## src/rtl/reg_share_arbiter.sv

```systemverilog
// Round-robin arbiter that shares one WIDTH-bit storage register among N requesters.
// An owner may lock the register for back-to-back writes, for at most MAX_HOLD grants in a row.
module reg_share_arbiter #(
    parameter int N        = 4,
    parameter int WIDTH    = 8,
    parameter int MAX_HOLD = 4
) (
    input  logic                   clk,
    input  logic                   reset,
    input  logic [N-1:0]           req,
    input  logic [N-1:0]           lock,
    input  logic [N*WIDTH-1:0]     wdata,
    output logic [N-1:0]           gnt,
    output logic [WIDTH-1:0]       Q,
    output logic                   wr_en,
    output logic [$clog2(N)-1:0]   owner
);

    localparam int IW = $clog2(N);
    localparam int HW = $clog2(MAX_HOLD + 1);

    typedef enum logic [1:0] {IDLE, GRANT, LOCKED} state_t;

    state_t          state;
    logic [IW-1:0]   ptr;
    logic [HW-1:0]   hold_cnt;

    logic            win_valid;
    logic [IW-1:0]   win_idx;
    logic [IW-1:0]   ptr_next;
    logic [HW-1:0]   hold_next;
    logic            lock_next;
    logic [N-1:0]    gnt_next;
    int              scan_idx;

    // A live lock keeps the owner; otherwise scan from ptr with wrap-around.
    always_comb begin
        win_valid = 1'b0;
        win_idx   = '0;
        scan_idx  = 0;
        if (state == LOCKED && req[owner] && int'(hold_cnt) < MAX_HOLD) begin
            win_valid = 1'b1;
            win_idx   = owner;
        end else begin
            for (int i = 0; i < N; i++) begin
                scan_idx = int'(ptr) + i;
                if (scan_idx >= N)
                    scan_idx = scan_idx - N;
                if (!win_valid && req[scan_idx]) begin
                    win_valid = 1'b1;
                    win_idx   = IW'(scan_idx);
                end
            end
        end

        ptr_next  = (win_idx == IW'(N - 1)) ? '0 : win_idx + IW'(1);
        hold_next = (state == LOCKED && win_idx == owner) ? hold_cnt + HW'(1) : HW'(1);
        // Reaching the hold limit wins over a lock request on the same edge.
        lock_next = lock[win_idx] && (int'(hold_next) < MAX_HOLD);

        gnt_next = '0;
        if (win_valid)
            gnt_next[win_idx] = 1'b1;
    end

    always_ff @(posedge clk or posedge reset) begin
        if (reset) begin
            state    <= IDLE;
            ptr      <= '0;
            hold_cnt <= '0;
            gnt      <= '0;
            Q        <= '0;
            wr_en    <= 1'b0;
            owner    <= '0;
        end else if (win_valid) begin
            Q        <= wdata[int'(win_idx)*WIDTH +: WIDTH];
            gnt      <= gnt_next;
            wr_en    <= 1'b1;
            owner    <= win_idx;
            ptr      <= ptr_next;
            hold_cnt <= hold_next;
            state    <= lock_next ? LOCKED : GRANT;
        end else begin
            gnt      <= '0;
            wr_en    <= 1'b0;
            hold_cnt <= '0;
            state    <= IDLE;
        end
    end

endmodule

```

## config.mk

```make
export PLATFORM = asap7
export DESIGN_NAME = reg_share_arbiter
export DESIGN_NICKNAME = d
export VERILOG_FILES = /design/src/rtl/reg_share_arbiter.sv
export SDC_FILE = /design/constraint.sdc
export NUM_CORES = 1
export LEC_CHECK = 0
export BUFFER_PORTS_ARGS = -buffer_cell BUFx2_ASAP7_75t_R
export CAP_MARGIN = 20
export CORE_UTILIZATION = 38
export CORNER = BC
export CTS_BUF_LIST = BUFx8_ASAP7_75t_R
export DETAILED_ROUTE_END_ITERATION = 8
export MAX_ROUTING_LAYER = M5
export PLACE_DENSITY = 0.68
export RECOVER_POWER = 25
export SYNTH_ARGS = -nofsm -noshare
export SYNTH_HDL_FRONTEND = slang
export SYNTH_SLANG_ARGS = --single-unit
```

## constraint.sdc

```tcl
# times in ps, capacitances in fF
create_clock -name clk -period 250 [get_ports clk]
set_input_delay 37.5 -clock clk [delete_from_list [all_inputs] [get_ports clk]]
set_output_delay 37.5 -clock clk [all_outputs]
set_load 1 [all_outputs]
```

Word-level counts from Yosys, hierarchy flattened
Cells that the tools add are included.
{"block": "totals", "wordCells": 90, "reg_bits": 22, "inputBits": 42, "out_inout_bits": 15}
{"block": "classes", "muxes": 46, "magnitude_cmp": 13, "reduce_logical": 11, "n_eq_ne": 3, "shift": 1, "add_sub_neg": 9}
{"cell": "2-to-1 mux 32 bit", "n": 8}
{"cell": "< comparator 32 x 4 -> 1 bit (second input constant)", "n": 4}
{"cell": "variable part select 32 x 6 -> 8 bit", "n": 1}
{"cell": "2-to-1 mux 1 bit", "n": 20}
{"cell": "2-to-1 mux 2 bit", "n": 8}
{"cell": "binary-select mux 1 bit (select 2 bit)", "n": 6}
{"cell": "subtractor 3 x 3 -> 4 bit (second input constant)", "n": 3}
{"cell": ">= comparator 3 bit (second input constant)", "n": 3}
{"cell": "logical AND 1 bit", "n": 8}
{"cell": "adder 2 x 2 -> 3 bit (second input constant)", "n": 2}
{"cell": "< comparator 2 x 3 -> 1 bit (second input constant)", "n": 2}
{"cell": "< comparator 3 bit (second input constant)", "n": 2}
{"cell": "2-to-1 mux 3 bit", "n": 2}
{"cell": "== test 2 bit (second input constant)", "n": 2}
{"cell": "2-to-1 mux 4 bit", "n": 1}
{"cell": "subtractor 2 x 3 -> 4 bit (second input constant)", "n": 1}
{"cell": "adder 2 x 1 -> 3 bit (second input constant)", "n": 1}
{"cell": "adder 3 x 1 -> 3 bit (second input constant)", "n": 1}
{"cell": ">= comparator 2 x 3 -> 1 bit (second input constant)", "n": 1}
{"cell": "logical NOT 1 bit", "n": 3}
{"cell": "adder 2 x 1 -> 2 bit (second input constant)", "n": 1}
{"cell": "demux 1 bit (select 2 bit)", "n": 1}
{"cell": "== test 2 bit", "n": 1}
{"cell": ">= comparator 2 x 1 -> 1 bit (second input constant)", "n": 1}

Logic depth before layout (Yosys ltp)
Gate-level depths: netlist (run 1).
{"block": "logic_depth", "depth_word": 29, "depth_mapped": 9, "ltp_nobuf": 7}

Least setup slack after synthesis (run 1)
OpenSTA, ideal clock, no wires.
{"block": "synth_path", "path_type": "flip-flop to flip-flop", "from": "register owner[1]", "to": "register state[0]", "setup_time_ps": 14.7, "slack_ps": 27.4, "synth_period_minus_slack_ps": 222.6, "t_required_ps": 235.3, "path_stages_with_launch": 9, "n_path_buf": 1, "t_arrival_ps": 207.9, "cell_sequence": "DFFASRHQNx1 INVx2 OA211x2 OR4x1 OA21x2 BUFx6f AO21x1 OAI22x1 OA21x2"}
{"block": "synth_via", "elab_chain_len": 12, "elab_cells_between_ends": 15, "classes_between": "1 x order compare; 1 x eq/ne; 9 x mux; 4 x reduce/logical"}
{"item": "start: declaration", "line": "16", "text": "output logic [$clog2(N)-1:0] owner"}
{"item": "start signal: assignment", "line": "79", "text": "owner <= win_idx;"}
{"item": "binary-select mux 1 bit (select 2 bit)", "line": "41", "text": "if (state == LOCKED && req[owner] && int'(hold_cnt) < MAX_HOLD) begin"}
{"item": "2-to-1 mux 1 bit (implied by the code)", "line": "41"}
{"item": "logical AND 1 bit (2 in a row)", "line": "41"}
{"item": "2-to-1 mux 2 bit", "line": "41"}
{"item": "== test 2 bit", "line": "57", "text": "hold_next = (state == LOCKED && win_idx == owner) ? hold_cnt + HW'(1) : HW'(1);"}
{"item": "logical AND 1 bit", "line": "57"}
{"item": "2-to-1 mux 3 bit", "line": "57"}
{"item": "< comparator 3 bit", "line": "59", "text": "lock_next = lock[win_idx] && (int'(hold_next) < MAX_HOLD);"}
{"item": "logical AND 1 bit", "line": "59"}
{"item": "2-to-1 mux 2 bit", "line": "82", "text": "state <= lock_next ? LOCKED : GRANT;"}
{"item": "2-to-1 mux 2 bit (*)", "line": "75", "text": "end else if (win_valid) begin"}
{"item": "end signal: assignment", "line": "82"}
{"item": "end: declaration", "line": "24", "text": "state_t state;"}
Mark *: on every way between the ends. The rest lies on a longest branch, timed or not. The select of a mux whose other input is x is not followed.
A chain may end at the register's enable or synchronous reset.

Final worst setup path (run 1)
{"block": "layout_path", "from": "register owner[0]", "to": "register Q[4]"}
{"block": "layout_via", "elab_chain_len": 6, "elab_cells_between_ends": 7, "classes_between": "1 x shift; 4 x mux; 2 x reduce/logical"}
{"item": "binary-select mux 1 bit (select 2 bit)", "line": "41"}
{"item": "2-to-1 mux 1 bit (implied by the code)", "line": "41"}
{"item": "logical AND 1 bit (2 in a row)", "line": "41"}
{"item": "2-to-1 mux 2 bit", "line": "41"}
{"item": "variable part select 32 x 6 -> 8 bit", "line": "76", "text": "Q <= wdata[int'(win_idx)*WIDTH +: WIDTH];"}
{"item": "end signal: assignment", "line": "76"}
{"item": "end: declaration", "line": "14", "text": "output logic [WIDTH-1:0] Q,"}
Parallel ways exist; a longest one is shown, timed or not. The select of a mux whose other input is x is not followed.

==> flow_summary_export.csv, run 1 <==
group,metric,value,unit
logic_synthesis,synth_top_area_cell,"DFFASRHQNx1",
clocking,postCtsSetupBuffers,0,
placed_design,port_buffers,56,
worst_setup_path,critical_path_class,"reg2reg",
logic_synthesis,seq_area_frac_synth,37.86,%
sta,tightest_slew,131.2,ps
clocking,h-tree-depth,1,
worst_setup_path,rr_endpoint,"Q[4]",
worst_setup_path,cp_data_required_time,271,ps
power,swShare,37.20,%
placed_design,post-dp-hpwl,356.3,um
worst_setup_path,crit_arrival,256,ps
detailed_routing,first_iter_violations,49,
clocking,clk_path_buf_depth,2,
sta,fin_crit,235.0,ps
detailed_routing,wl_per_cell,1.539,um
detailed_routing,final_antenna_net_count,0,
detailed_routing,wirelength,457,um
cells_and_area,drive_above_1_share,48.15,%
logic_synthesis,async_flop_share,100.0,%
grt,grt_pass1_vias,1658,
power,p_per_area,37200,nW/um^2
cells_and_area,fin_util,52.43,%
floorplan,core,55.11,um^2
sta,skew,1.271,ps
sta,hold_viol,0,
power,finalPower,1.075,mW
floorplan,ios,57,
grt,grt-ovfl-total,0,
detailed_routing,num_vias,1699,
sta,period_share,94.00,%
clocking,numClockSinks,22,
worst_hold_path,hold_path_depth,3,
cells_and_area,nets,287,
logic_synthesis,synth_area,22.03,um^2
worst_hold_path,min_path_type,"in2reg",
clocking,cts_resized,0,
sta,max_freq,4.255,GHz
power,p_comb_share,66.5,%
logic_synthesis,synth_cell_types,34,
grt,grt_pass1_wl,739,um
power,peakVddDrop,0.007252,V
clocking,cts_tree,"built",
floorplan,dieArea,92.43,um^2
cells_and_area,area_growth,31.17,%
worst_setup_path,cp_max_fo,13,
logic_synthesis,synth.most_common_cell,"AO21x1",
worst_setup_path,start_kind,"flop",
logic_synthesis,synth_commonest_cells,"25 x AO21x1, 22 x DFFASRHQNx1, 20 x AND2x2, 20 x INVx1, 11 x AND3x1",
clocking,path_clk_slew,11,ps
logic_synthesis,syn_avg_cell_area,0.1343,um^2
worst_hold_path,min-delay-start,"wdata[30]",
logic_synthesis,syn_inst,164,
logic_synthesis,synth_seq_cells,22,
power,switching_power,0.3999,mW
clocking,root_buffer,"BUFx8",
grt,grt_max_degree,23,
cells_and_area,final_cells,297,
sta,holdWs,30.90,ps
logic_synthesis,netlist.area_leader.share,37.86,%
cells_and_area,antennaDiodeCount,0,
floorplan,die_x,9.614,um
worst_setup_path,reg2reg_slack,15,ps
detailed_routing,drc,0,
sta,maxSlewHeadroom,59.01,%
worst_hold_path,hold_end,"Q[6]",
sta,rsz0062_at_grt,"no",
power,leakagePower,14.17,nW
power,p_clk_share,8.7,%
worst_setup_path,timing.rr.start,"owner[0]",
detailed_routing,viasPerCell,5.721,
placed_design,gp_congestion,0.5474,
floorplan,start_util,39.97,%
cells_and_area,fill_cells,334,
clocking,numCtsBuffers,3,
floorplan,die_y,9.614,um
power,cellInternalPower,0.6752,mW
detailed_routing,first_pass_iters,4,
sta,slew_viol_final,0,
logic_synthesis,synth_area_leaders,"DFFASRHQNx1 38%, AO21x1 9.9%, AND2x2 7.9%, AND3x1 4.4%, INVx1 4.0%",
placed_design,dp.cells,291,
job,drv_cap,0,
sta,tns,0,ps
grt,grtUsageTotal,8.281,%
clocking,clk_latency,34,ps
sta,setup_violations,0,
clocking,hold_buffers,0,
worst_setup_path,r2r_cells,7,
logic_synthesis,yosys_warnings,1,
logic_synthesis,synth-main-ff-cell,"DFFASRHQNx1",
power,pwr-share-seq,24.8,%
floorplan,rows,27,
run_status,status,"complete, no violations",
worst_setup_path,endpoint_kind,"flop",
-- cell type report --
class / count / area (um^2) / share of cell area [%]
multi-input combinational: 111 / 11.72 / 40.56
sequential: 22 / 8.340 / 28.86
timing repair buffer: 64 / 4.841 / 16.75
tap: 54 / 1.575 / 5.449
tie: 22 / 0.9623 / 3.330
inverter: 21 / 0.9331 / 3.229
clock buffer: 3 / 0.5249 / 1.816
-- flip-flops by register name, indices dropped and copies added, names as in the netlist --
name	count
owner	2
state	2
Q	8
ptr	2
wr_en	1
gnt	4
hold_cnt	3
-- power by group through the flow --
stage	combinational [mW]	clock (mW)	sequential, mW
after floorplan	0.627	0	0.260
after global placement	0.691	0	0.269
after detailed placement	0.692	0	0.270
after CTS	0.695	0.0946	0.267
after global routing	0.747	0.0982	0.271
final	0.715	0.0935	0.267
-- worst max-delay path, cell delays in order (launching register included) --
cell and delay (ps):
DFFASRHQNx1 59, NAND2x1 17, OA211x2 25, NOR3x1 24, OAI21x1 44, AO21x1 20, OA22x2 16, AO21x2 14
-- metrics by stage --
step / area, um^2 / setup slack (ps)
2_1_floorplan: 22.95 / 27.43
3_3_place_gp: 28.05 / 8.138
3_5_place_dp: 28.05 / 5.917
4_1_cts: 28.58 / 4.896
5_1_grt: 28.90 / 5.961
6_report: 28.90 / 15.00
-- per-layer routing --
| metal | GRT usage [%] | vias to the layer above | share of wire [%] | wire [um] |
|---|---|---|---|---|
| M6 | - | 0 | 0 | 0 |
| M2 | 14.55 | 879 | 38 | 174 |
| M5 | 1.906 | 0 | 6.8 | 31 |
| M3 | 12.60 | 93 | 44 | 203 |
| M4 | 1.870 | 31 | 10 | 46 |
| M7 | - | - | 0 | 0 |
| M1 | - | 696 | - | - |
-- cell usage in the layout (no fill, tap or decap), types with 2 or more instances in the layout --
master / instances
BUFx3: 7
OA22x2: 6
BUFx8: 3
OR3x1: 2
OA21x2: 6
AOI211x1: 2
AND3x1: 11
XNOR2x2: 2
DFFASRHQNx1: 22
AO31x2: 2
OA211x2: 2
OAI21x1: 5
AO21x1: 25
AO21x2: 6
INVx1: 20
NAND3x1: 2
BUFx2: 56
NAND2x1: 3
AND2x2: 20
TIEHIx1: 22
NOR2x1: 5
-- logic make-up (layout without fill, tap and decap cells) --
family	count (synthesis)	count (layout)	synth area share (%)
AOI/OAI and AO/OA	58	58	29.45
and+or+nand+nor	50	50	21.58
buffers and inverters	30	88	8.736
DFF	22	22	37.86
xor gates and xnor gates	3	3	2.184
other	1	22	0.1985
-- how the worst max path moves through the flow --
stage               slack (ps)  cells after the start      from        to
detailed placement           6                      7  owner[0]      Q[3]
finish                      15                      7  owner[0]      Q[4]
global route                 6                      7  owner[0]      Q[4]
global placement             8                      7  owner[0]      Q[2]
CTS                          5                      7  owner[0]      Q[3]
floorplan                   27                      8  owner[1]  state[0]
No activity file was read; power rests on OpenSTA's default activity.
==> inputs of run 2 (changes only) <==
--- a/config.mk
+++ b/config.mk
@@ -12,7 +12,7 @@
 export CTS_BUF_LIST = BUFx8_ASAP7_75t_R
 export DETAILED_ROUTE_END_ITERATION = 8
 export MAX_ROUTING_LAYER = M5
-export PLACE_DENSITY = 0.68
+export PLACE_DENSITY = 0.63
 export RECOVER_POWER = 25
 export SYNTH_ARGS = -nofsm -noshare
 export SYNTH_HDL_FRONTEND = slang
==> run 2 against run 1 <==
Via count grew 1.4%. Routed wire length grew 0.66%. Highest routed layer unchanged. Critical path type unchanged. Largest cell class unchanged. Die area is the same. Worst hold slack lost 1.2 ps.
==> flow_summary_export.csv, run 2 (synthesis results as in run 1) <==
group,metric,value,unit
run_status,status,"complete, no violations",
grt,grtUsageTotal,8.555,%
placed_design,port_buffers,56,
worst_hold_path,min_path_type,"in2reg",
cells_and_area,final_common_cell,"BUFx2",
sta,setup_violations,0,
clocking,root_buffer,"BUFx8",
clocking,clk_path_buf_depth,2,
detailed_routing,final_antenna_net_count,0,
placed_design,post-dp-hpwl,368.7,um
sta,hold_viol,0,
cells_and_area,largest_reg_flops,8,
floorplan,ios,57,
worst_setup_path,cp_data_required_time,281,ps
clocking,clk_latency,35,ps
cells_and_area,antennaDiodeCount,0,
floorplan,core,55.11,um^2
worst_setup_path,cp_max_fo,13,
clocking,cts_tree,"built",
grt,grt_max_degree,23,
grt,grt_pass1_wl,759,um
detailed_routing,wirelength,460,um
clocking,numCtsBuffers,3,
detailed_routing,first_iter_violations,15,
floorplan,start_util,39.97,%
cells_and_area,top_register,"Q",
cells_and_area,area_growth,30.71,%
detailed_routing,wl_per_cell,1.554,um
grt,grt_pass1_vias,1774,
sta,maxSlewHeadroom,58.77,%
cells_and_area,nets,285,
power,peakVddDrop,0.007246,V
power,p_per_area,36830,nW/um^2
sta,period_share,97.54,%
worst_setup_path,endpoint_kind,"flop",
sta,fin_ws,6.162,ps
sta,tightest_slew,131.9,ps
detailed_routing,num_vias,1722,
worst_setup_path,slowest_stage,"DFFASRHQNx1",
sta,slew_viol_final,0,
detailed_routing,first_pass_iters,2,
worst_setup_path,crit_arrival,275,ps
power,leakagePower,14.10,nW
clocking,path_clk_slew,13,ps
detailed_routing,viasPerCell,5.818,
clocking,numClockSinks,22,
clocking,hold_buffers,0,
cells_and_area,drive_above_1_share,47.93,%
detailed_routing,drc,0,
placed_design,pre_cts_slack,12.00,ps
sta,holdWs,29.72,ps
floorplan,dieArea,92.43,um^2
sta,skew,1.536,ps
clocking,h-tree-depth,1,
worst_hold_path,hold_path_depth,3,
cells_and_area,top_regs,"Q: 8 flops, gnt: 4 flops, hold_cnt: 3 flops",
floorplan,die_x,9.614,um
clocking,postCtsSetupBuffers,0,
placed_design,postPlaceCellArea,28.20,um^2
cells_and_area,mostFrequentLayoutCells,"56 x BUFx2, 25 x AO21x1, 22 x DFFASRHQNx1, 22 x TIEHIx1",
worst_setup_path,cp_slowest_stage_delay,65,ps
floorplan,rows,27,
worst_setup_path,start_kind,"flop",
sta,max_freq,4.101,GHz
floorplan,die_y,9.614,um
worst_setup_path,critical_path_class,"reg2reg",
worst_setup_path,cp_cell_sequence,"NAND2x1, OA211x2, NOR3x1, OA21x2, BUFx6f, AO21x1, OA22x2, AO21x2",
sta,rsz0062_at_grt,"no",
cells_and_area,fin_util,52.25,%
sta,tns,0,ps
sta,fin_crit,243.8,ps
placed_design,gp_congestion,0.5371,
cells_and_area,design_area,28.80,um^2
job,drv_cap,0,
clocking,cts_resized,0,
grt,grt-ovfl-total,0,
worst_setup_path,r2r_cells,8,
-- run 2: changes by cell type in the layout (fill, tap and decap cells not counted) --
cell   previous run  this run
INVx3             0         1
BUFx3             7         5
-- run 2: critical path: cells and delay by family (launching register included) --
family	cells	cell delay, ps
compound gates	5	109
buf+inv	1	21
flops	1	65
simple gates	2	41
-- run 2: power by group --
group	switching [mW]	total, mW	internal, mW
Sequential	0.0434	0.269	0.226
Clock	0.0456	0.102	0.0566
Combinational	0.310	0.689	0.380
Total	0.399	1.06	0.662
-- run 2: worst paths after layout --
path / startpoint / end / slack (ps)
worst max-delay path: owner[0] / Q[2] / 6
worst min-delay path: wdata[31] / Q[7] / 30
worst max register to register: owner[0] / Q[2] / 6
worst min register to register: owner[1] / owner[1] / 45
max in group asynchronous: reset / Q[0] / 195
min in group asynchronous: reset / Q[7] / 32
-- run 2: layout make-up --
| type | count | area, um^2 |
|---|---|---|
| fill | 332 | 26.32 |
| multi-input combinational | 111 | 11.72 |
| sequential | 22 | 8.340 |
| timing repair buffer | 62 | 4.666 |
| tap | 54 | 1.575 |
| tie | 22 | 0.9623 |
| inverter | 21 | 0.9331 |
| clock buffer | 3 | 0.5249 |
| clock inverter | 1 | 0.07290 |
-- run 2: layer usage --
metal / up-vias / GRT usage (%) / routed length [um]
M1: 693 / - / -
M2: 901 / 13.32 / 175
M3: 93 / 13.30 / 215
M4: 35 / 2.281 / 31
M5: 0 / 3.192 / 38
M6: 0 / - / 0
M7: - / - / 0
-- run 2: through the flow --
step           instances  total power [mW]
2_1_floorplan        185            0.8868
3_3_place_gp         292            0.9619
3_5_place_dp         292            0.9652
4_1_cts              296             1.068
5_1_grt              296             1.103
6_report             296             1.061
==> inputs of run 3 (changes only) <==
--- a/config.mk
+++ b/config.mk
@@ -5,6 +5,7 @@
 export SDC_FILE = /design/constraint.sdc
 export NUM_CORES = 1
 export LEC_CHECK = 0
+export ABC_AREA = 1
 export BUFFER_PORTS_ARGS = -buffer_cell BUFx2_ASAP7_75t_R
 export CAP_MARGIN = 20
 export CORE_UTILIZATION = 38
@@ -12,7 +13,7 @@
 export CTS_BUF_LIST = BUFx8_ASAP7_75t_R
 export DETAILED_ROUTE_END_ITERATION = 8
 export MAX_ROUTING_LAYER = M5
-export PLACE_DENSITY = 0.63
+export PLACE_DENSITY = 0.6
 export RECOVER_POWER = 25
 export SYNTH_ARGS = -nofsm -noshare
 export SYNTH_HDL_FRONTEND = slang
==> run 3 against run 2 <==
The flow now finishes with violations (setup timing). Utilization grew 1.3 points. Global-route usage decreased by 0.16 points. First-iteration DRC count grew 110%. Count of clock-buffer cells in the layout unchanged. Critical endpoint is now state[0]. Largest cell class unchanged. Highest routed layer unchanged.
==> flow_summary_export.csv, run 3 <==
group,metric,value,unit
cells_and_area,final_common_cell,"NAND2x1",
sta,maxSlewHeadroom,56.38,%
logic_synthesis,synth.most_common_cell,"NAND2x1",
detailed_routing,first_pass_iters,2,
placed_design,post-dp-hpwl,521.4,um
sta,max_freq,3.897,GHz
worst_setup_path,cp_max_fo,8,
worst_setup_path,cp_data_required_time,272,ps
grt,grt_pass1_vias,2340,
detailed_routing,drc,0,
sta,period_share,102.6,%
worst_setup_path,crit_arrival,279,ps
logic_synthesis,synth_commonest_cells,"59 x NAND2x1, 32 x INVx1, 27 x AOI21x1",
grt,grt-ovfl-total,0,
run_status,violations,"setup timing",
floorplan,start_util,39.07,%
detailed_routing,first_iter_violations,31,
cells_and_area,fill_cells,428,
clocking,clk_latency,35,ps
detailed_routing,wirelength,600,um
worst_setup_path,start_kind,"flop",
cells_and_area,drive_above_1_share,39.67,%
worst_setup_path,endpoint_kind,"flop",
cells_and_area,area_growth,37.05,%
cells_and_area,top_register,"Q",
clocking,numClockSinks,22,
logic_synthesis,synth-main-ff-cell,"DFFASRHQNx1",
logic_synthesis,synth_cell_types,25,
sta,tns,-63.37,ps
cells_and_area,top_regs,"Q: 8 flops, gnt: 4 flops, hold_cnt: 3 flops",
sta,fin_ws,-6.617,ps
logic_synthesis,synth_area,29.71,um^2
logic_synthesis,syn_inst,244,
detailed_routing,viasPerCell,5.375,
clocking,cts_tree,"built",
floorplan,dieArea,117.5,um^2
sta,setup_violations,13,
placed_design,gp_congestion,0.6285,
clocking,root_buffer,"BUFx8",
sta,rsz0062_at_grt,"yes",
cells_and_area,antennaDiodeCount,0,
sta,tightest_slew,139.6,ps
sta,hold_viol,0,
floorplan,ios,57,
placed_design,port_buffers,56,
detailed_routing,final_antenna_net_count,0,
job,drv_cap,0,
clocking,h-tree-depth,1,
run_status,status,"complete, but fails checks",
logic_synthesis,synth_area_leaders,"DFFASRHQNx1 28%, NAND2x1 17%, AOI21x1 11%, OAI21x1 9.8%, NOR2x1 7.1%",
floorplan,die_y,10.84,um
grt,grt_max_degree,23,
sta,fin_crit,256.6,ps
sta,skew,1.637,ps
floorplan,core,76.05,um^2
clocking,clk_path_buf_depth,2,
clocking,numCtsBuffers,3,
logic_synthesis,synth_top_area_cell,"DFFASRHQNx1",
floorplan,die_x,10.84,um
logic_synthesis,netlist.area_leader.share,28.07,%
logic_synthesis,synth_seq_cells,22,
clocking,path_clk_slew,13,ps
grt,grtUsageTotal,8.395,%
worst_setup_path,critical_path_class,"reg2reg",
grt,grt_pass1_wl,1009,um
logic_synthesis,seq_area_frac_synth,28.07,%
logic_synthesis,syn_avg_cell_area,0.1218,um^2
clocking,hold_buffers,0,
detailed_routing,wl_per_cell,1.405,um
floorplan,rows,32,
cells_and_area,mostFrequentLayoutCells,"58 x NAND2x1, 56 x BUFx2, 35 x BUFx3",
cells_and_area,largest_reg_flops,8,
logic_synthesis,async_flop_share,100.0,%
detailed_routing,num_vias,2295,
worst_hold_path,min_path_type,"in2reg",
logic_synthesis,yosys_warnings,1,
sta,slew_viol_final,0,
cells_and_area,nets,406,
run 3: changes by cell type after synthesis, moves of 12 or more:
cell / delta
AND2x2: -14
AO21x1: -23
AOI21x1: +26
INVx1: +12
NAND2x1: +56
NOR2x1: +19
OAI21x1: +20
run 3: through the flow:
stage               area, um^2  worst slack (ps)  utilization, %  instances  hold WS [ps]
global route             40.72            -16.21           53.55        427         17.81
CTS                      40.14            -7.272           52.78        425         16.57
global placement         38.84            -13.05           51.07        415         37.91
detailed placement       38.84            -18.45           51.07        415         38.34
finish                   40.72            -6.617           53.55        427         17.00
floorplan                30.63             2.442               -        265         36.93
run 3: repair_timing:
item,4_1_cts,5_1_grt
setup buffers,6,2
setup endpoints to repair,15,16
pin swaps,11,11
resized for setup,3,11
run 3: logic make-up after synthesis:
logic type	Yosys count	share of synthesized area [%]
flops	22	28.07
xor+xnor	2	1.079
other cells	1	0.1472
simple gates	112	37.14
compound gates	57	22.08
buf+inv	50	11.48
run 3: worst max-delay path, stage by stage, from the launching register on:
cell and delay [ps]:
DFFASRHQNx1 46, BUFx6f 20, XOR2x2 33, INVx4 10
NAND2x2 11, NAND2x2 12, NOR2x2 11, INVx2 6
NAND2x1 10, AOI21x1 15, BUFx6f 20, NAND2x1 10
AOI21x1 8, NOR2x1 14, INVx2 7, AOI21x1 8
run 3: worst paths after layout:
path                                from       end  slack, ps  cells after the start
worst min register to register      Q[2]      Q[2]         38                      1
min in group asynchronous          reset      Q[0]         36                      2
worst max-delay path              ptr[0]  state[0]         -7                     15
worst max register to register    ptr[0]  state[0]         -7                     15
max in group asynchronous          reset  state[0]        193                      2
worst min-delay path            wdata[6]      Q[6]         17                      3
run 3: area by class of cell:
type	instances	area [um^2]	area share [%]
clock buffers	3	0.5249	1.289
clock inverters	1	0.07290	0.1790
inverters	41	1.997	4.905
multi-input cells	171	18.09	44.43
flip-flops and latches	22	8.340	20.48
well taps	64	1.866	4.583
tie cells	22	0.9623	2.363
repair buffers	103	8.865	21.77
run 3: routing by layer:
layer	routed length, um	global-route usage, %	share of wire (%)	up-vias
M1	-	-	-	963
M2	235	14.29	39	1195
M3	296	13.07	49	95
M4	26	1.036	4.3	42
M5	43	3.056	7.2	0
M6	0	-	0	0
M7	0	-	0	-
Power of run 3 is left out: the tool's default activity adds up to more than one toggle a clock period on the data nets, which glitch-free logic cannot reach.
